`config.mk`:
```
export PLATFORM = ihp-sg13g2
export DESIGN_NAME = rs_muldiv_array
export DESIGN_NICKNAME = d
export VERILOG_FILES = /design/src/rtl/rs_muldiv_array.sv
export SDC_FILE = /design/constraint.sdc
export NUM_CORES = 1
export LEC_CHECK = 0
export BUFFER_PORTS_ARGS = -buffer_cell sg13g2_buf_4
export CORE_AREA = 20 20 314 317
export CTS_CLUSTER_DIAMETER = 40
export CTS_CLUSTER_SIZE = 8
export DETAILED_ROUTE_END_ITERATION = 16
export DIE_AREA = 0 0 334 337
export GPL_TIMING_DRIVEN = 0
export HOLD_SLACK_MARGIN = 0.12
export PLACE_DENSITY = 0.67
export SKIP_CTS_REPAIR_TIMING = 1
export SYNTH_ARGS = -nofsm -noshare
export SYNTH_HDL_FRONTEND = slang
export SYNTH_SLANG_ARGS = --single-unit
```
`constraint.sdc`:
```
create_clock -name clk -period 2 [get_ports clk]
set_clock_uncertainty 0.05 [all_clocks]
set_input_delay 0.3 -clock clk [delete_from_list [all_inputs] [get_ports clk]]
set_output_delay 0.3 -clock clk [all_outputs]
set_load 0.01 [all_outputs]
```
`src/rtl/rs_muldiv_array.sv`:
```
// Multi-entry reservation station for the shared mul/div unit: it renames issues to per-entry tags, snoops the CDB and feeds an iterative latency model.
// Optional macro RS_AGE_PRIORITY_EN selects oldest-first dispatch through an age matrix; when undefined, dispatch is lowest-index-first.
module rs_muldiv_array #(
    parameter int DEPTH    = 4,
    parameter int DATA_W   = 32,
    parameter int TAG_W    = 4,
    parameter int TAG_BASE = 4,
    parameter int MUL_LAT  = 10,
    parameter int DIV_LAT  = 40
) (
    input  logic                       clk,
    input  logic                       rst_n,
    input  logic                       flush,
    input  logic                       issue_valid,
    output logic                       issue_ready,
    input  logic [2:0]                 issue_op,
    input  logic [DATA_W-1:0]          issue_vj,
    input  logic [DATA_W-1:0]          issue_vk,
    input  logic [TAG_W-1:0]           issue_qj,
    input  logic [TAG_W-1:0]           issue_qk,
    output logic [TAG_W-1:0]           issue_tag,
    input  logic                       cdb_valid,
    input  logic [TAG_W-1:0]           cdb_tag,
    input  logic [DATA_W-1:0]          cdb_data,
    output logic                       exe_valid,
    output logic [2:0]                 exe_op,
    output logic [DATA_W-1:0]          exe_vj,
    output logic [DATA_W-1:0]          exe_vk,
    output logic [TAG_W-1:0]           exe_tag,
    output logic                       done_valid,
    output logic [TAG_W-1:0]           done_tag,
    output logic [$clog2(DEPTH+1)-1:0] busy_count
);
    localparam int IDX_W   = (DEPTH > 1) ? $clog2(DEPTH) : 1;
    localparam int CNT_W   = $clog2(DEPTH + 1);
    localparam int MAX_LAT = (MUL_LAT > DIV_LAT) ? MUL_LAT : DIV_LAT;
    localparam int TMR_W   = ($clog2(MAX_LAT) > 6) ? $clog2(MAX_LAT) : 6;

    logic [DEPTH-1:0]  busy_q, disp_q;
    logic [2:0]        op_q [DEPTH];
    logic [DATA_W-1:0] vj_q [DEPTH];
    logic [DATA_W-1:0] vk_q [DEPTH];
    logic [TAG_W-1:0]  qj_q [DEPTH];
    logic [TAG_W-1:0]  qk_q [DEPTH];

    logic              exe_valid_q, exe_valid_d;
    logic [2:0]        exe_op_q, exe_op_d;
    logic [DATA_W-1:0] exe_vj_q, exe_vj_d, exe_vk_q, exe_vk_d;
    logic [TAG_W-1:0]  exe_tag_q, exe_tag_d;
    logic [TMR_W-1:0]  timer_q, timer_d;
    logic [IDX_W-1:0]  idx_q, idx_d;

    logic [DEPTH-1:0]  ready, sel;
    logic              free_any, disp_any, done, do_issue, do_disp;
    logic [IDX_W-1:0]  free_idx, disp_idx;
    logic              cap_j, cap_k;

    for (genvar gi = 0; gi < DEPTH; gi++) begin : g_ready
        assign ready[gi] = busy_q[gi] && !disp_q[gi] && (qj_q[gi] == '0) && (qk_q[gi] == '0);
    end

    always_comb begin
        free_any = 1'b0;
        free_idx = '0;
        for (int i = DEPTH - 1; i >= 0; i--) begin
            if (!busy_q[i]) begin
                free_any = 1'b1;
                free_idx = IDX_W'(i);
            end
        end
    end

`ifdef RS_AGE_PRIORITY_EN
    // age_q[j][i] = 1 means entry j was issued before entry i
    logic [DEPTH-1:0] age_q [DEPTH];

    always_comb begin
        for (int i = 0; i < DEPTH; i++) begin
            sel[i] = ready[i];
            for (int j = 0; j < DEPTH; j++) begin
                if (j != i && ready[j] && age_q[j][i]) sel[i] = 1'b0;
            end
        end
    end

    always_ff @(posedge clk or negedge rst_n) begin
        if (!rst_n) begin
            for (int i = 0; i < DEPTH; i++) age_q[i] <= '0;
        end else if (!flush) begin
            if (done) begin
                for (int j = 0; j < DEPTH; j++) begin
                    age_q[idx_q][j] <= 1'b0;
                    age_q[j][idx_q] <= 1'b0;
                end
            end
            if (do_issue) begin
                for (int j = 0; j < DEPTH; j++) begin
                    age_q[free_idx][j] <= 1'b0;
                    if (j != int'(free_idx)) age_q[j][free_idx] <= 1'b1;
                end
            end
        end
    end
`else
    assign sel = ready;
`endif

    always_comb begin
        disp_any = 1'b0;
        disp_idx = '0;
        for (int i = DEPTH - 1; i >= 0; i--) begin
            if (sel[i]) begin
                disp_any = 1'b1;
                disp_idx = IDX_W'(i);
            end
        end
    end

    assign done     = exe_valid_q && (timer_q == '0);
    assign do_issue = issue_valid && free_any && !flush;
    assign do_disp  = (!exe_valid_q || done) && disp_any && !flush;
    assign cap_j    = cdb_valid && (issue_qj != '0) && (issue_qj == cdb_tag);
    assign cap_k    = cdb_valid && (issue_qk != '0) && (issue_qk == cdb_tag);

    always_comb begin
        exe_valid_d = exe_valid_q;
        exe_op_d    = exe_op_q;
        exe_vj_d    = exe_vj_q;
        exe_vk_d    = exe_vk_q;
        exe_tag_d   = exe_tag_q;
        timer_d     = timer_q;
        idx_d       = idx_q;
        if (exe_valid_q && timer_q != '0) timer_d = timer_q - 1'b1;
        if (done) exe_valid_d = 1'b0;
        if (do_disp) begin
            exe_valid_d = 1'b1;
            exe_op_d    = op_q[disp_idx];
            exe_vj_d    = vj_q[disp_idx];
            exe_vk_d    = vk_q[disp_idx];
            exe_tag_d   = TAG_W'(TAG_BASE) + TAG_W'(disp_idx);
            idx_d       = disp_idx;
            timer_d     = (op_q[disp_idx] == 3'd2) ? TMR_W'(MUL_LAT - 1) : TMR_W'(DIV_LAT - 1);
        end
        if (flush) begin
            exe_valid_d = 1'b0;
            timer_d     = '0;
        end
    end

    always_ff @(posedge clk or negedge rst_n) begin
        if (!rst_n) begin
            exe_valid_q <= 1'b0;
            exe_op_q    <= '0;
            exe_vj_q    <= '0;
            exe_vk_q    <= '0;
            exe_tag_q   <= '0;
            timer_q     <= '0;
            idx_q       <= '0;
        end else begin
            exe_valid_q <= exe_valid_d;
            exe_op_q    <= exe_op_d;
            exe_vj_q    <= exe_vj_d;
            exe_vk_q    <= exe_vk_d;
            exe_tag_q   <= exe_tag_d;
            timer_q     <= timer_d;
            idx_q       <= idx_d;
        end
    end

    // Issue, snoop, dispatch and free always touch distinct entries in one cycle
    always_ff @(posedge clk or negedge rst_n) begin
        if (!rst_n) begin
            busy_q <= '0;
            disp_q <= '0;
            for (int i = 0; i < DEPTH; i++) begin
                op_q[i] <= '0;
                vj_q[i] <= '0;
                vk_q[i] <= '0;
                qj_q[i] <= '0;
                qk_q[i] <= '0;
            end
        end else if (flush) begin
            busy_q <= '0;
            disp_q <= '0;
        end else begin
            for (int i = 0; i < DEPTH; i++) begin
                if (busy_q[i] && cdb_valid && qj_q[i] != '0 && qj_q[i] == cdb_tag) begin
                    vj_q[i] <= cdb_data;
                    qj_q[i] <= '0;
                end
                if (busy_q[i] && cdb_valid && qk_q[i] != '0 && qk_q[i] == cdb_tag) begin
                    vk_q[i] <= cdb_data;
                    qk_q[i] <= '0;
                end
            end
            if (do_disp) disp_q[disp_idx] <= 1'b1;
            if (done) begin
                busy_q[idx_q] <= 1'b0;
                disp_q[idx_q] <= 1'b0;
            end
            if (do_issue) begin
                busy_q[free_idx] <= 1'b1;
                disp_q[free_idx] <= 1'b0;
                op_q[free_idx]   <= issue_op;
                vj_q[free_idx]   <= cap_j ? cdb_data : issue_vj;
                vk_q[free_idx]   <= cap_k ? cdb_data : issue_vk;
                qj_q[free_idx]   <= cap_j ? '0 : issue_qj;
                qk_q[free_idx]   <= cap_k ? '0 : issue_qk;
            end
        end
    end

    always_comb begin
        busy_count = '0;
        for (int i = 0; i < DEPTH; i++) busy_count = busy_count + CNT_W'(busy_q[i]);
    end

    assign issue_ready = free_any;
    assign issue_tag   = TAG_W'(TAG_BASE) + TAG_W'(free_idx);
    assign exe_valid   = exe_valid_q;
    assign exe_op      = exe_op_q;
    assign exe_vj      = exe_vj_q;
    assign exe_vk      = exe_vk_q;
    assign exe_tag     = exe_tag_q;
    assign done_valid  = done && !flush;
    assign done_tag    = done_valid ? exe_tag_q : '0;
endmodule

```
# Yosys cells after proc, flatten, opt, wreduce, memory -nomap -nowiden
# Index checks and enable logic that the tools add are counted.
# W data, S select, Z words.
[op_classes] addsub=6 n_eq_ne=11 bitwise_logic=10 reduce_logical=77 muxes=100 order_cmp=9
[op_table] cell="$mux W32" n=23
[op_table] cell="$bwmux W128" n=2
[op_table] cell="$mux W128" n=2
[op_table] cell="$bmux W32 S2" n=2
[op_table] cell="$mux W4" n=30
[op_table] cell="$demux W32 S2" n=1
[op_table] cell="$logic_and A1 B1 Y1" n=47
[op_table] cell="$eq A4 B4 Y1" n=10
[op_table] cell="$reduce_bool A4 Y1" n=10
[op_table] cell="$bwmux W16" n=2
[op_table] cell="$logic_not A4 Y1" n=8
[op_table] cell="$mux W16" n=2
[op_table] cell="$mux W6" n=4
[op_table] cell="$mux W2" n=8
[op_table] cell="$mux W1" n=14
[op_table] cell="$and A4 B4 Y4" n=3
[op_table] cell="$bwmux W12" n=1
[op_table] cell="$lt A2 B3 Y1 const B" n=3
[op_table] cell="$mux W3" n=3
[op_table] cell="$add A3 B2 Y4 const A" n=2
[op_table] cell="$demux W4 S2" n=1
[op_table] cell="$not A4 Y4" n=2
[op_table] cell="$or A4 B4 Y4" n=2
[op_table] cell="$bmux W3 S2" n=1
[op_table] cell="other kinds (18)" n=30
[word_totals] word_cells=242 inputBits=116 regBits=388 output_inout_bits=85

# Logic depth before layout (Yosys ltp)
# Gate-level depths: netlist (run 1).
[depth] ltp_word=21 ltp_mapped=12 mapped_depth_nobuf=7

# Worst setup path before layout (run 1)
# Ideal clock, no wire load.
[synth_path] kind="input to register" from="in issue_qk[2]" to="reg vk_q[37] (netlist bit)" t_required_ns=1.828 path_stages=10 setup_time_ns=0.122 n_path_buf=4 arrival_time_ns=1.392 path_slack_ns=0.436 cell_sequence="buf_1 xnor2_1 nand4_1 or2_1 buf_2 nand2_1 buf_2 buf_4 mux2_1 mux2_1"
[synth_via] elab_chain_cells=6 elab_cells_between_ends=7 classes_between="eq/ne: 1; mux: 3; reduce/logical: 3"
[synth_rtl] element="start: declaration" line_no="20" source="input logic [TAG_W-1:0] issue_qk,"
[synth_rtl] element="$reduce_bool A4 Y1" line_no="123" source="assign cap_k = cdb_valid && (issue_qk != '0) && (issue_qk == cdb_tag);"
[synth_rtl] element="$logic_and A1 B1 Y1" line_no="123"
[synth_rtl] element="$logic_and A1 B1 Y1 (*)" line_no="123"
[synth_rtl] element="$mux W32 (*)" line_no="206" source="vk_q[free_idx] <= cap_k ? cdb_data : issue_vk;"
[synth_rtl] element="$bwmux W128 (*)" line_no="206"
[synth_rtl] element="$mux W128 (*)" line_no="201" source="if (do_issue) begin"
[synth_rtl] element="end signal: indexed assignment" line_no="192" source="vk_q[i] <= cdb_data;"
[synth_rtl] element="end signal: indexed assignment" line_no="206"
[synth_rtl] element="end: declaration" line_no="42" source="logic [DATA_W-1:0] vk_q [DEPTH];"
# Mark *: on every way between the ends. The rest lies on a longest branch, timed or not.
# A chain may end at the register's enable or synchronous reset.

# Worst setup path in the final report (run 1)
[layout_path] from="reg busy_q[1]" to="reg exe_vj_q[2] (netlist: exe_vj[2])"
[layout_via] elab_chain_cells=9 elab_cells_between_ends=13 classes_between="mux: 7; bitwise: 1; reduce/logical: 5"
[layout_rtl] element="start: declaration" line_no="39" source="logic [DEPTH-1:0] busy_q, disp_q;"
[layout_rtl] element="start signal: assignment" line_no="173" source="busy_q <= '0;"
[layout_rtl] element="start signal: assignment" line_no="183" source="busy_q <= '0;"
[layout_rtl] element="start signal: indexed assignment" line_no="198" source="busy_q[idx_q] <= 1'b0;"
[layout_rtl] element="$logic_and A1 B1 Y1 (*) (3 in a row)" line_no="59" source="assign ready[gi] = busy_q[gi] && !disp_q[gi] && (qj_q[gi] == '0) && (qk_q[gi] == '0);"
[layout_rtl] element="$mux W2 (2 in a row)" line_no="112" source="if (sel[i]) begin"
[layout_rtl] element="$not A2 Y3 (not written as such)" line_no="138" source="exe_vj_d = vj_q[disp_idx];"
[layout_rtl] element="$bmux W32 S2" line_no="138"
[layout_rtl] element="$mux W32 (not written as such) (2 in a row)" line_no="138"
[layout_rtl] element="end signal: assignment" line_no="162" source="exe_vj_q <= exe_vj_d;"
[layout_rtl] element="end: declaration" line_no="48" source="logic [DATA_W-1:0] exe_vj_q, exe_vj_d, exe_vk_q, exe_vk_d;"
# Mark *: on every way between the ends. The rest lies on a longest branch, timed or not. The select of a mux whose other input is x is not followed.

==> impl_metrics.env, run 1 <==
export IMPL_status="finished with violations"
export IMPL_violations="fanout limit"
export IMPL_maxCapViolCount=0
export IMPL_first_pass_iters=5
export IMPL_dr_wl_metal4_mm=6.74
export IMPL_placed_cell_area_um2=39700
export IMPL_cts_buffer_depth=3
export IMPL_drc=0
export IMPL_ys_top_cells_by_area="dfrbpq_1, mux2_1, nor2_1"
export IMPL_final_nets=2710
export IMPL_synthDistinctLibCells=39
export IMPL_place_congestion=0.514
export IMPL_drt_iter0_markers=1316
export IMPL_root_buffer="buf_16"
export IMPL_critPathLaunchType="register"
export IMPL_yosys_area_top_type_share=0.523
export IMPL_fillers=4493
export IMPL_ir_worst_vdd_mv=9.28
export IMPL_synth_warnings=1
export IMPL_required_ns=2.15
export IMPL_max_freq_mhz=512
export IMPL_multi_input_comb_area_um2=13900
export IMPL_top_layer="Metal5"
export IMPL_fin_crit_sh=0.977
export IMPL_critical_path_class="register to register"
export IMPL_finalMaxSlewViolations=0
export IMPL_grt_overflow=0
export IMPL_first_global_vias=17700
export IMPL_fin_crit_ns=1.95
export IMPL_metal2_length_mm=49.5
export IMPL_synth_area_um2=36100
export IMPL_synth_yosys_seq_area_share=0.523
export IMPL_syn_to_final_growth_pct=29.0
export IMPL_tritoncts="built"
export IMPL_critPathArrivalTime_ns=2.11
export IMPL_die_area_um2=113000
export IMPL_power_leakage_nw=2840
export IMPL_vias_per_cell=6.74
export IMPL_wl_metal3_mm=43.8
export IMPL_synth_area_leader_cell="dfrbpq_1"
export IMPL_cp_max_fo=8
export IMPL_regArea_um2=18900
export IMPL_synth_flop_cell="dfrbpq_1"
export IMPL_path_clk_slew_ns=0.02
export IMPL_die_x_um=334
export IMPL_antenna_cells=0
export IMPL_wl_mm=100
export IMPL_grt_util_all_layers=0.113
export IMPL_core_um2=85500
export IMPL_cts_sink_count=385
export IMPL_wl_per_cell_um=37.7
export IMPL_hold_class="input pin to register"
export IMPL_fanout_violations=1
export IMPL_slew_headroom=0.870
export IMPL_cts_buffers_inserted=95
export IMPL_num_rows=77
export IMPL_antenna_found_initial=0
export IMPL_h_tree_depth=4
export IMPL_vias=17900
export IMPL_synth_area_per_cell_um2=17.4
export IMPL_hold_viol_final=0
export IMPL_ys_ff_latch=385
export IMPL_final_common_cell="dfrbpq_1"
export IMPL_die_h_um=337
export IMPL_initial_utilization=0.422
export IMPL_powerDensity_nw_per_um2=614
export IMPL_antenna_left=0
export IMPL_setup_worst_path_end_class="register"
export IMPL_layout_common_cells="dfrbpq_1, nor2_1, buf_4, mux2_1, inv_1"
export IMPL_tapCellCount=0
export IMPL_grt_max_degree=17
export IMPL_stdcell_area_um2=46500
export IMPL_io_pins=201
export IMPL_fin_util=0.544
export IMPL_synth_cells=2070
export IMPL_clock_latency_ns=0.32
export IMPL_numPortBuffers=155
export IMPL_drive_gt1_frac=0.206
export IMPL_setup_violations=0
export IMPL_setup_tns_final_ns=0
export IMPL_grt_pass1_wl_mm=143
export IMPL_tightestPinTransition_ns=0.327
export IMPL_reg2reg_setup_slack_ns=0.05
export IMPL_hpwl_mm=77.4
[final timing paths]
kind | from | to | depth (start not counted)
worst max-delay path | busy_q[1] | exe_vj[2] | 15
worst min-delay path | issue_vk[19] | vk_q[83] | 3
worst max register to register | busy_q[1] | exe_vj[2] | 15
worst min register to register | exe_op[2] | exe_op[2] | 2
max in group asynchronous | rst_n | vk_q[46] | 6
min in group asynchronous | rst_n | vk_q[6] | 3
[sequential cells by signal, indices dropped and copies added, names as in the netlist]
| register | count |
|---|---|
| exe_tag | 2 |
| disp_q | 4 |
| exe_vk | 32 |
| exe_vj | 32 |
| qk_q | 16 |
| busy_q | 4 |
| timer_q | 6 |
| op_q | 12 |
| qj_q | 16 |
| idx_q | 1 |
| vk_q | 128 |
| exe_valid | 1 |
| vj_q | 128 |
| exe_op | 3 |
[cell type report]
| class | count | area share |
|---|---|---|
| plain buffers | 205 | 0.0482 |
| clock buffers | 112 | 0.106 |
| clock inverters | 42 | 0.00690 |
| inverters | 187 | 0.0219 |
| multi-input cells | 1289 | 0.300 |
| flip-flops and latches | 385 | 0.405 |
| tie cells | 4 | 0.000624 |
| repair buffers | 427 | 0.111 |
[where the power goes]
group          switching, W  internal, W
Sequential         0.000778       0.0129
Clock               0.00321      0.00801
Combinational       0.00167      0.00195
Total               0.00565       0.0229
[synthesized netlist by cell type (6+ instances only)]
cell      instances
and3_1            6
a21oi_1          36
inv_1           186
a21o_1           14
and2_1            8
nand3_1          86
mux2_1          204
nor4_1            7
a221oi_1        132
xnor2_1          14
nand2_1         166
o21ai_1          33
nor3_1           81
nor2_1          340
nor3_2            9
buf_2            89
nand2b_1         17
buf_8            22
dfrbpq_1        385
buf_1            69
nand4_1          12
xor2_1           20
a22oi_1          73
buf_4            27
[critical path: stages (launching register included)]
cell,delay (ns)
dfrbpq_1,0.18
buf_8,0.07
buf_4,0.11
nor2b_2,0.14
nand4_1,0.12
buf_2,0.13
nand2b_2,0.04
buf_8,0.08
nor2_2,0.05
buf_8,0.09
buf_8,0.10
buf_8,0.08
buf_4,0.10
a22oi_1,0.10
nand3_1,0.22
mux2_1,0.17
[per-stage QoR]
| step | setup WS [ns] | cells | hold slack (ns) | total power, W |
|---|---|---|---|---|
| 2_1_floorplan | 0.436 | 2072 | 0.216 | 0.0154 |
| 6_report | 0.0451 | 2651 | 0.131 | 0.0286 |
| 5_1_grt | -0.0302 | 2651 | 0.121 | 0.0293 |
| 3_3_place_gp | -1.06 | 2227 | 0.228 | 0.0171 |
| 3_5_place_dp | -0.705 | 2421 | 0.231 | 0.0173 |
| 4_1_cts | -0.513 | 2575 | 0.0747 | 0.0284 |
[metal layers]
layer,vias up,global-route usage
Metal5,-,0
Metal4,10,0.0102
Metal3,817,0.177
Metal2,8580,0.275
Metal1,8462,-
[cell families (layout without fill, tap and decap cells)]
kind of cell	after synthesis	after routing	share of synthesized area
multiplexers	204	204	0.103
XOR/XNOR	34	34	0.0137
AND/OR/NAND/NOR	762	762	0.173
other	2	4	0.000403
AO/OA/AOI/OAI	289	289	0.0978
flip-flops	385	385	0.523
buffers and inverters	394	973	0.0898
Note: power is estimated with default switching activity, not from simulation.
==> run 2: changes to the inputs <==
==> constraint.sdc (replaced) <==
create_clock -name clk -period 2 [get_ports clk]
set_clock_uncertainty 0.05 [all_clocks]
set_input_delay 0.3 -clock clk [delete_from_list [all_inputs] [get_ports clk]]
set_output_delay 0.3 -clock clk [all_outputs]
set_load 0.1 [all_outputs]
==> impl_metrics.env, run 2 (same netlist as run 1, synthesis figures left out) <==
export IMPL_io_pins=201
export IMPL_finalMaxSlewViolations=0
export IMPL_top_regs="vj_q (128), vk_q (128)"
export IMPL_setup_violations=0
export IMPL_cpMostUsedCell="buf_2"
export IMPL_hold_class="input pin to register"
export IMPL_crit_slowest_cell="mux2_1"
export IMPL_syn_to_final_growth_pct=28.7
export IMPL_drc=0
export IMPL_grt_util_all_layers=0.110
export IMPL_vias=17700
export IMPL_required_ns=2.14
export IMPL_crit_start="cdb_tag[3]"
export IMPL_path_clk_slew_ns=0.02
export IMPL_fanout_violations=1
export IMPL_cts_buffers_inserted=92
export IMPL_first_global_vias=17600
export IMPL_pwr_share_clk=0.361
export IMPL_initial_utilization=0.422
export IMPL_cts_buffer_depth=3
export IMPL_critPathLaunchType="input pin"
export IMPL_fin_crit_ns=1.93
export IMPL_die_h_um=337
export IMPL_fin_crit_sh=0.964
export IMPL_cp_max_fo=8
export IMPL_grt_pass1_wl_mm=141
export IMPL_hold_viol_final=0
export IMPL_ir_worst_vdd_mv=10.2
export IMPL_antenna_found_initial=0
export IMPL_tightestPinTransition_ns=0.268
export IMPL_num_rows=77
export IMPL_grt_max_degree=17
export IMPL_h_tree_depth=4
export IMPL_drt_iter0_markers=1256
export IMPL_die_x_um=334
export IMPL_power_leakage_nw=2850
export IMPL_critPathArrivalTime_ns=2.07
export IMPL_antenna_cells=0
export IMPL_wl_mm=98.0
export IMPL_p_comb_frac=0.192
export IMPL_stdcell_area_um2=46400
export IMPL_vias_per_cell=6.69
export IMPL_clock_latency_ns=0.32
export IMPL_antenna_left=0
export IMPL_tritoncts="built"
export IMPL_p_seq_frac=0.446
export IMPL_slowest_delay_ns=0.21
export IMPL_reg2reg_setup_slack_ns=0.08
export IMPL_p_int_w=0.0229
export IMPL_core_um2=85500
export IMPL_crit_path_end="vk_q[13]"
export IMPL_status="finished with violations"
export IMPL_drive_gt1_frac=0.205
export IMPL_setup_worst_path_end_class="register"
export IMPL_fin_util=0.543
export IMPL_cp_cell_sequence="buf_4 -> buf_2 -> buf_2 -> nor3_1 -> a21oi_1 -> or2_1 -> buf_2 -> nand2_1 -> buf_4 -> buf_2 -> buf_4 -> buf_2 -> mux2_1 -> mux2_1"
export IMPL_max_freq_mhz=519
export IMPL_cts_sink_count=385
export IMPL_tapCellCount=0
export IMPL_violations="fanout limit"
export IMPL_numPortBuffers=155
export IMPL_fin_hold_ws_ns=0.142
export IMPL_first_pass_iters=6
export IMPL_slew_headroom=0.893
export IMPL_hpwl_mm=76.2
export IMPL_critical_path_class="input pin to register"
export IMPL_wl_per_cell_um=37.1
export IMPL_die_area_um2=113000
export IMPL_grt_overflow=0
export IMPL_placed_cell_area_um2=39700
export IMPL_powerDensity_nw_per_um2=663
export IMPL_final_common_cell="dfrbpq_1"
export IMPL_r2r_cells=12
export IMPL_place_congestion=0.511
export IMPL_final_nets=2704
export IMPL_power_switching_w=0.00784
export IMPL_root_buffer="buf_16"
export IMPL_p_sw_frac=0.255
export IMPL_r2r_end="exe_vj[22]"
export IMPL_maxCapViolCount=0
export IMPL_reg2reg_from="qj_q[9]"
export IMPL_layout_common_cells="dfrbpq_1, nor2_1, mux2_1, inv_1, buf_4"
==> run 2: cell types whose count changed in the layout (fill, tap and decap cells not counted), moves of 4 or more <==
cell      delta
buf_2        +5
buf_4       -12
buf_8        +9
dfrbpq_1     -4
dfrbpq_2     +4
inv_2        -4
inv_4        -7
==> run 2: final cells by class <==
class | instances | area, um^2
multi-input cells | 1289 | 14000
repair buffers | 424 | 5090
tie cells | 4 | 29.0
inverters | 187 | 1020
fillers | 4514 | 39100
plain buffers | 205 | 2250
clock buffers | 115 | 4960
flip-flops and latches | 385 | 18900
clock inverters | 32 | 221
==> run 2: how the worst min path moves through the flow <==
stage,cells after the start,slack [ns],endpoint,from
3_5_place_dp,2,0.24,exe_op[0],exe_op[0]
5_1_grt,3,0.11,vk_q[84],issue_vk[20]
4_1_cts,3,0.07,vk_q[64],issue_vk[0]
6_report,3,0.14,vk_q[112],issue_vk[16]
3_3_place_gp,2,0.23,disp_q[2],disp_q[2]
2_1_floorplan,2,0.22,disp_q[2],disp_q[2]
==> run 2: power groups by stage <==
stage          sequential, W  clock, W  combinational (W)
2_1_floorplan         0.0159         0            0.00175
3_3_place_gp          0.0138         0            0.00563
3_5_place_dp          0.0138         0            0.00580
4_1_cts               0.0137    0.0111            0.00583
5_1_grt               0.0139    0.0114            0.00626
6_report              0.0137    0.0111            0.00592
==> run 2: worst max-delay path, delay by kind of cell <==
family | cells | cell delay [ns]
buffers and inverters | 8 | 1.06
multiplexers | 2 | 0.35
AND/OR/NAND/NOR | 3 | 0.31
AO/OA/AOI/OAI | 1 | 0.05
==> run 2: through the flow <==
step | setup WS [ns] | instances | total power [W] | TNS (ns)
2_1_floorplan | 0.0167 | 2072 | 0.0176 | 0
3_3_place_gp | -1.11 | 2227 | 0.0194 | -364.76
3_5_place_dp | -0.610 | 2421 | 0.0196 | -99.60
4_1_cts | -0.531 | 2568 | 0.0306 | -41.42
5_1_grt | -0.0256 | 2641 | 0.0315 | -0.0949
6_report | 0.0718 | 2641 | 0.0308 | 0
==> run 2: layer usage <==
| layer | wire, um | up-vias | GRT usage |
|---|---|---|---|
| Metal4 | 5410 | 13 | 0.00437 |
| Metal3 | 43300 | 705 | 0.175 |
| Metal5 | 77 | - | 0 |
| Metal1 | - | 8441 | - |
| Metal2 | 49200 | 8504 | 0.274 |
==> run 3: changes to the inputs <==
Settings changed: ABC_AREA set to 1, CORE_AREA 20 20 314 317 to 20 20 321 324, DIE_AREA 0 0 334 337 to 0 0 341 344.
==> impl_metrics.env, run 3 <==
export IMPL_status="finished with violations"
export IMPL_violations="fanout limit, setup timing"
export IMPL_tightestPinTransition_ns=0.521
export IMPL_core_um2=89700
export IMPL_reg2reg_from="busy_q[0]"
export IMPL_regArea_um2=18900
export IMPL_hp_start="cdb_data[7]"
export IMPL_synth_most_common_cell="nand2_1"
export IMPL_tritoncts="built"
export IMPL_antenna_found_initial=0
export IMPL_io_pins=201
export IMPL_vias=22400
export IMPL_critPathArrivalTime_ns=2.18
export IMPL_grt_overflow=0
export IMPL_cpMostUsedCell="buf_2"
export IMPL_place_congestion=0.533
export IMPL_h_tree_depth=4
export IMPL_fin_ws_ns=-0.0312
export IMPL_slowest_delay_ns=0.23
export IMPL_synth_yosys_seq_area_share=0.500
export IMPL_root_buffer="buf_16"
export IMPL_first_global_vias=21500
export IMPL_ir_worst_vdd_mv=11.7
export IMPL_hold_viol_final=0
export IMPL_max_freq_mhz=492
export IMPL_ys_top_cells_by_area="dfrbpq_1, nand2_1, a22oi_1"
export IMPL_setup_worst_path_end_class="register"
export IMPL_clock_latency_ns=0.33
export IMPL_dp_worst_setup_slack_ns=-0.816
export IMPL_rsz0062_at_grt="true"
export IMPL_initial_utilization=0.421
export IMPL_cp_cell_sequence="buf_2 -> inv_1 -> buf_4 -> buf_1 -> nand3_1 -> nor3_1 -> nand3_1 -> inv_2 -> nor2_1 -> buf_2 -> buf_2 -> buf_1 -> a22oi_1 -> nand2_1"
export IMPL_wl_mm=132
export IMPL_num_rows=79
export IMPL_required_ns=2.14
export IMPL_drt_iter0_markers=2326
export IMPL_fin_crit_ns=2.03
export IMPL_finalMaxSlewViolations=0
export IMPL_reg2reg_setup_slack_ns=0.05
export IMPL_antenna_cells=0
export IMPL_metal2_length_mm=55.6
export IMPL_hpwl_mm=101
export IMPL_first_pass_iters=5
export IMPL_grt_max_degree=17
export IMPL_min_to="vk_q[7]"
export IMPL_synth_warnings=1
export IMPL_synth_area_per_cell_um2=14.8
export IMPL_whs_path_depth=3
export IMPL_ys_ff_latch=385
export IMPL_die_h_um=344
export IMPL_cts_buffers_inserted=100
export IMPL_synth_area_leader_cell="dfrbpq_1"
export IMPL_top_regs="vj_q (128), vk_q (128)"
export IMPL_crit_slowest_cell="buf_1"
export IMPL_synthDistinctLibCells=34
export IMPL_fillers=4878
export IMPL_cp_max_fo=8
export IMPL_grt_pass1_wl_mm=183
export IMPL_dr_wl_metal4_mm=14.7
export IMPL_critPathLaunchType="input pin"
export IMPL_tapCellCount=0
export IMPL_final_common_cell="nand2_1"
export IMPL_layout_common_cells="nand2_1, dfrbpq_1, a22oi_1, buf_1, buf_4"
export IMPL_power_leakage_nw=2940
export IMPL_multi_input_comb_area_um2=14900
export IMPL_final_nets=3219
export IMPL_powerDensity_nw_per_um2=625
export IMPL_syn_to_final_growth_pct=30.2
export IMPL_die_x_um=341
export IMPL_cts_buffer_depth=3
export IMPL_slew_headroom=0.792
export IMPL_maxCapViolCount=0
export IMPL_yosys_area_top_type_share=0.500
export IMPL_drive_gt1_frac=0.200
export IMPL_drc=0
export IMPL_synth_area_um2=37700
export IMPL_fanout_violations=1
export IMPL_critical_path_class="input pin to register"
export IMPL_synth_flop_cell="dfrbpq_1"
export IMPL_cts_sink_count=385
export IMPL_finalPower_w=0.0307
export IMPL_fin_crit_sh=1.02
export IMPL_hold_class="input pin to register"
export IMPL_vias_per_cell=7.05
export IMPL_die_area_um2=117000
export IMPL_synth_commonest_cells="nand2_1, dfrbpq_1, a22oi_1, nor2_1, inv_1"
export IMPL_wl_metal3_mm=60.1
export IMPL_grt_util_all_layers=0.143
export IMPL_r2r_cells=12
export IMPL_path_clk_slew_ns=0.02
export IMPL_r2r_end="vk_q[51]"
export IMPL_setup_violations=1
export IMPL_numPortBuffers=183
export IMPL_synth_cells=2558
export IMPL_wl_per_cell_um=41.6
export IMPL_antenna_left=0
## run 3: cell count changes after synthesis, sizes merged, moves of 22 or more
cell,before,now
a221oi,132,1
inv,187,222
nor2,345,251
o21ai,33,169
a21oi,37,65
a22oi,73,364
buf,207,258
mux2,204,11
nand2,169,650
nor3,90,26
nor2b,7,29
nand3,86,38
## run 3: cell families after synthesis
kind of cell / synth area share
simple gates: 0.216
compound gates: 0.164
buf+inv: 0.106
flops: 0.500
xor+xnor: 0.00885
mux: 0.00529
other cells: 0.000385
## run 3: stage by stage
step	hold slack, ns	cell area [um^2]	setup TNS [ns]	cells	utilization
global route	0.121	49100	-0.0276	3176	0.547
finish	0.153	49100	-0.0312	3176	0.547
detailed placement	0.232	42100	-149.14	2973	0.469
CTS	0.0698	48300	-54.65	3148	0.538
global placement	0.227	40400	-378.95	2743	0.450
floorplan	0.218	37800	-0.0868	2560	-
## run 3: worst max path at each step
stage | start | endpoint | slack [ns] | cells after the start
3_5_place_dp | cdb_tag[0] | qj_q[2] | -0.82 | 16
6_report | flush | vj_q[92] | -0.03 | 14
3_3_place_gp | rst_n | vk_q[60] | -1.14 | 1
4_1_cts | qj_q[5] | exe_vj[10] | -0.74 | 17
5_1_grt | timer_q[0] | done_tag[2] | -0.03 | 9
2_1_floorplan | timer_q[1] | done_tag[0] | -0.03 | 8
## run 3: routing by layer
layer,vias up,share of wire,track usage
Metal5,-,0.012,0.00437
Metal4,105,0.11,0.0166
Metal3,1718,0.46,0.235
Metal2,10600,0.42,0.325
Metal1,9986,-,-
## run 3: worst max-delay path: cells and delay by family
kind / cells / cell delay (ns)
and+or+nand+nor: 5 / 0.51
buffers and inverters: 8 / 1.14
AOI/OAI and AO/OA: 1 / 0.22
## run 3: report_power, final
part / internal [W] / switching [W] / total (W)
Sequential: 0.0125 / 0.000682 / 0.0132
Clock: 0.00952 / 0.00354 / 0.0131
Combinational: 0.00143 / 0.00302 / 0.00445
## run 3: layout make-up
type	instances	share of cell area
timing repair buffer	441	0.103
multi-input combinational	1691	0.304
clock buffer	136	0.120
tie	4	0.000591
buffer	258	0.0559
clock inverter	39	0.00635
inverter	222	0.0259
sequential	385	0.384
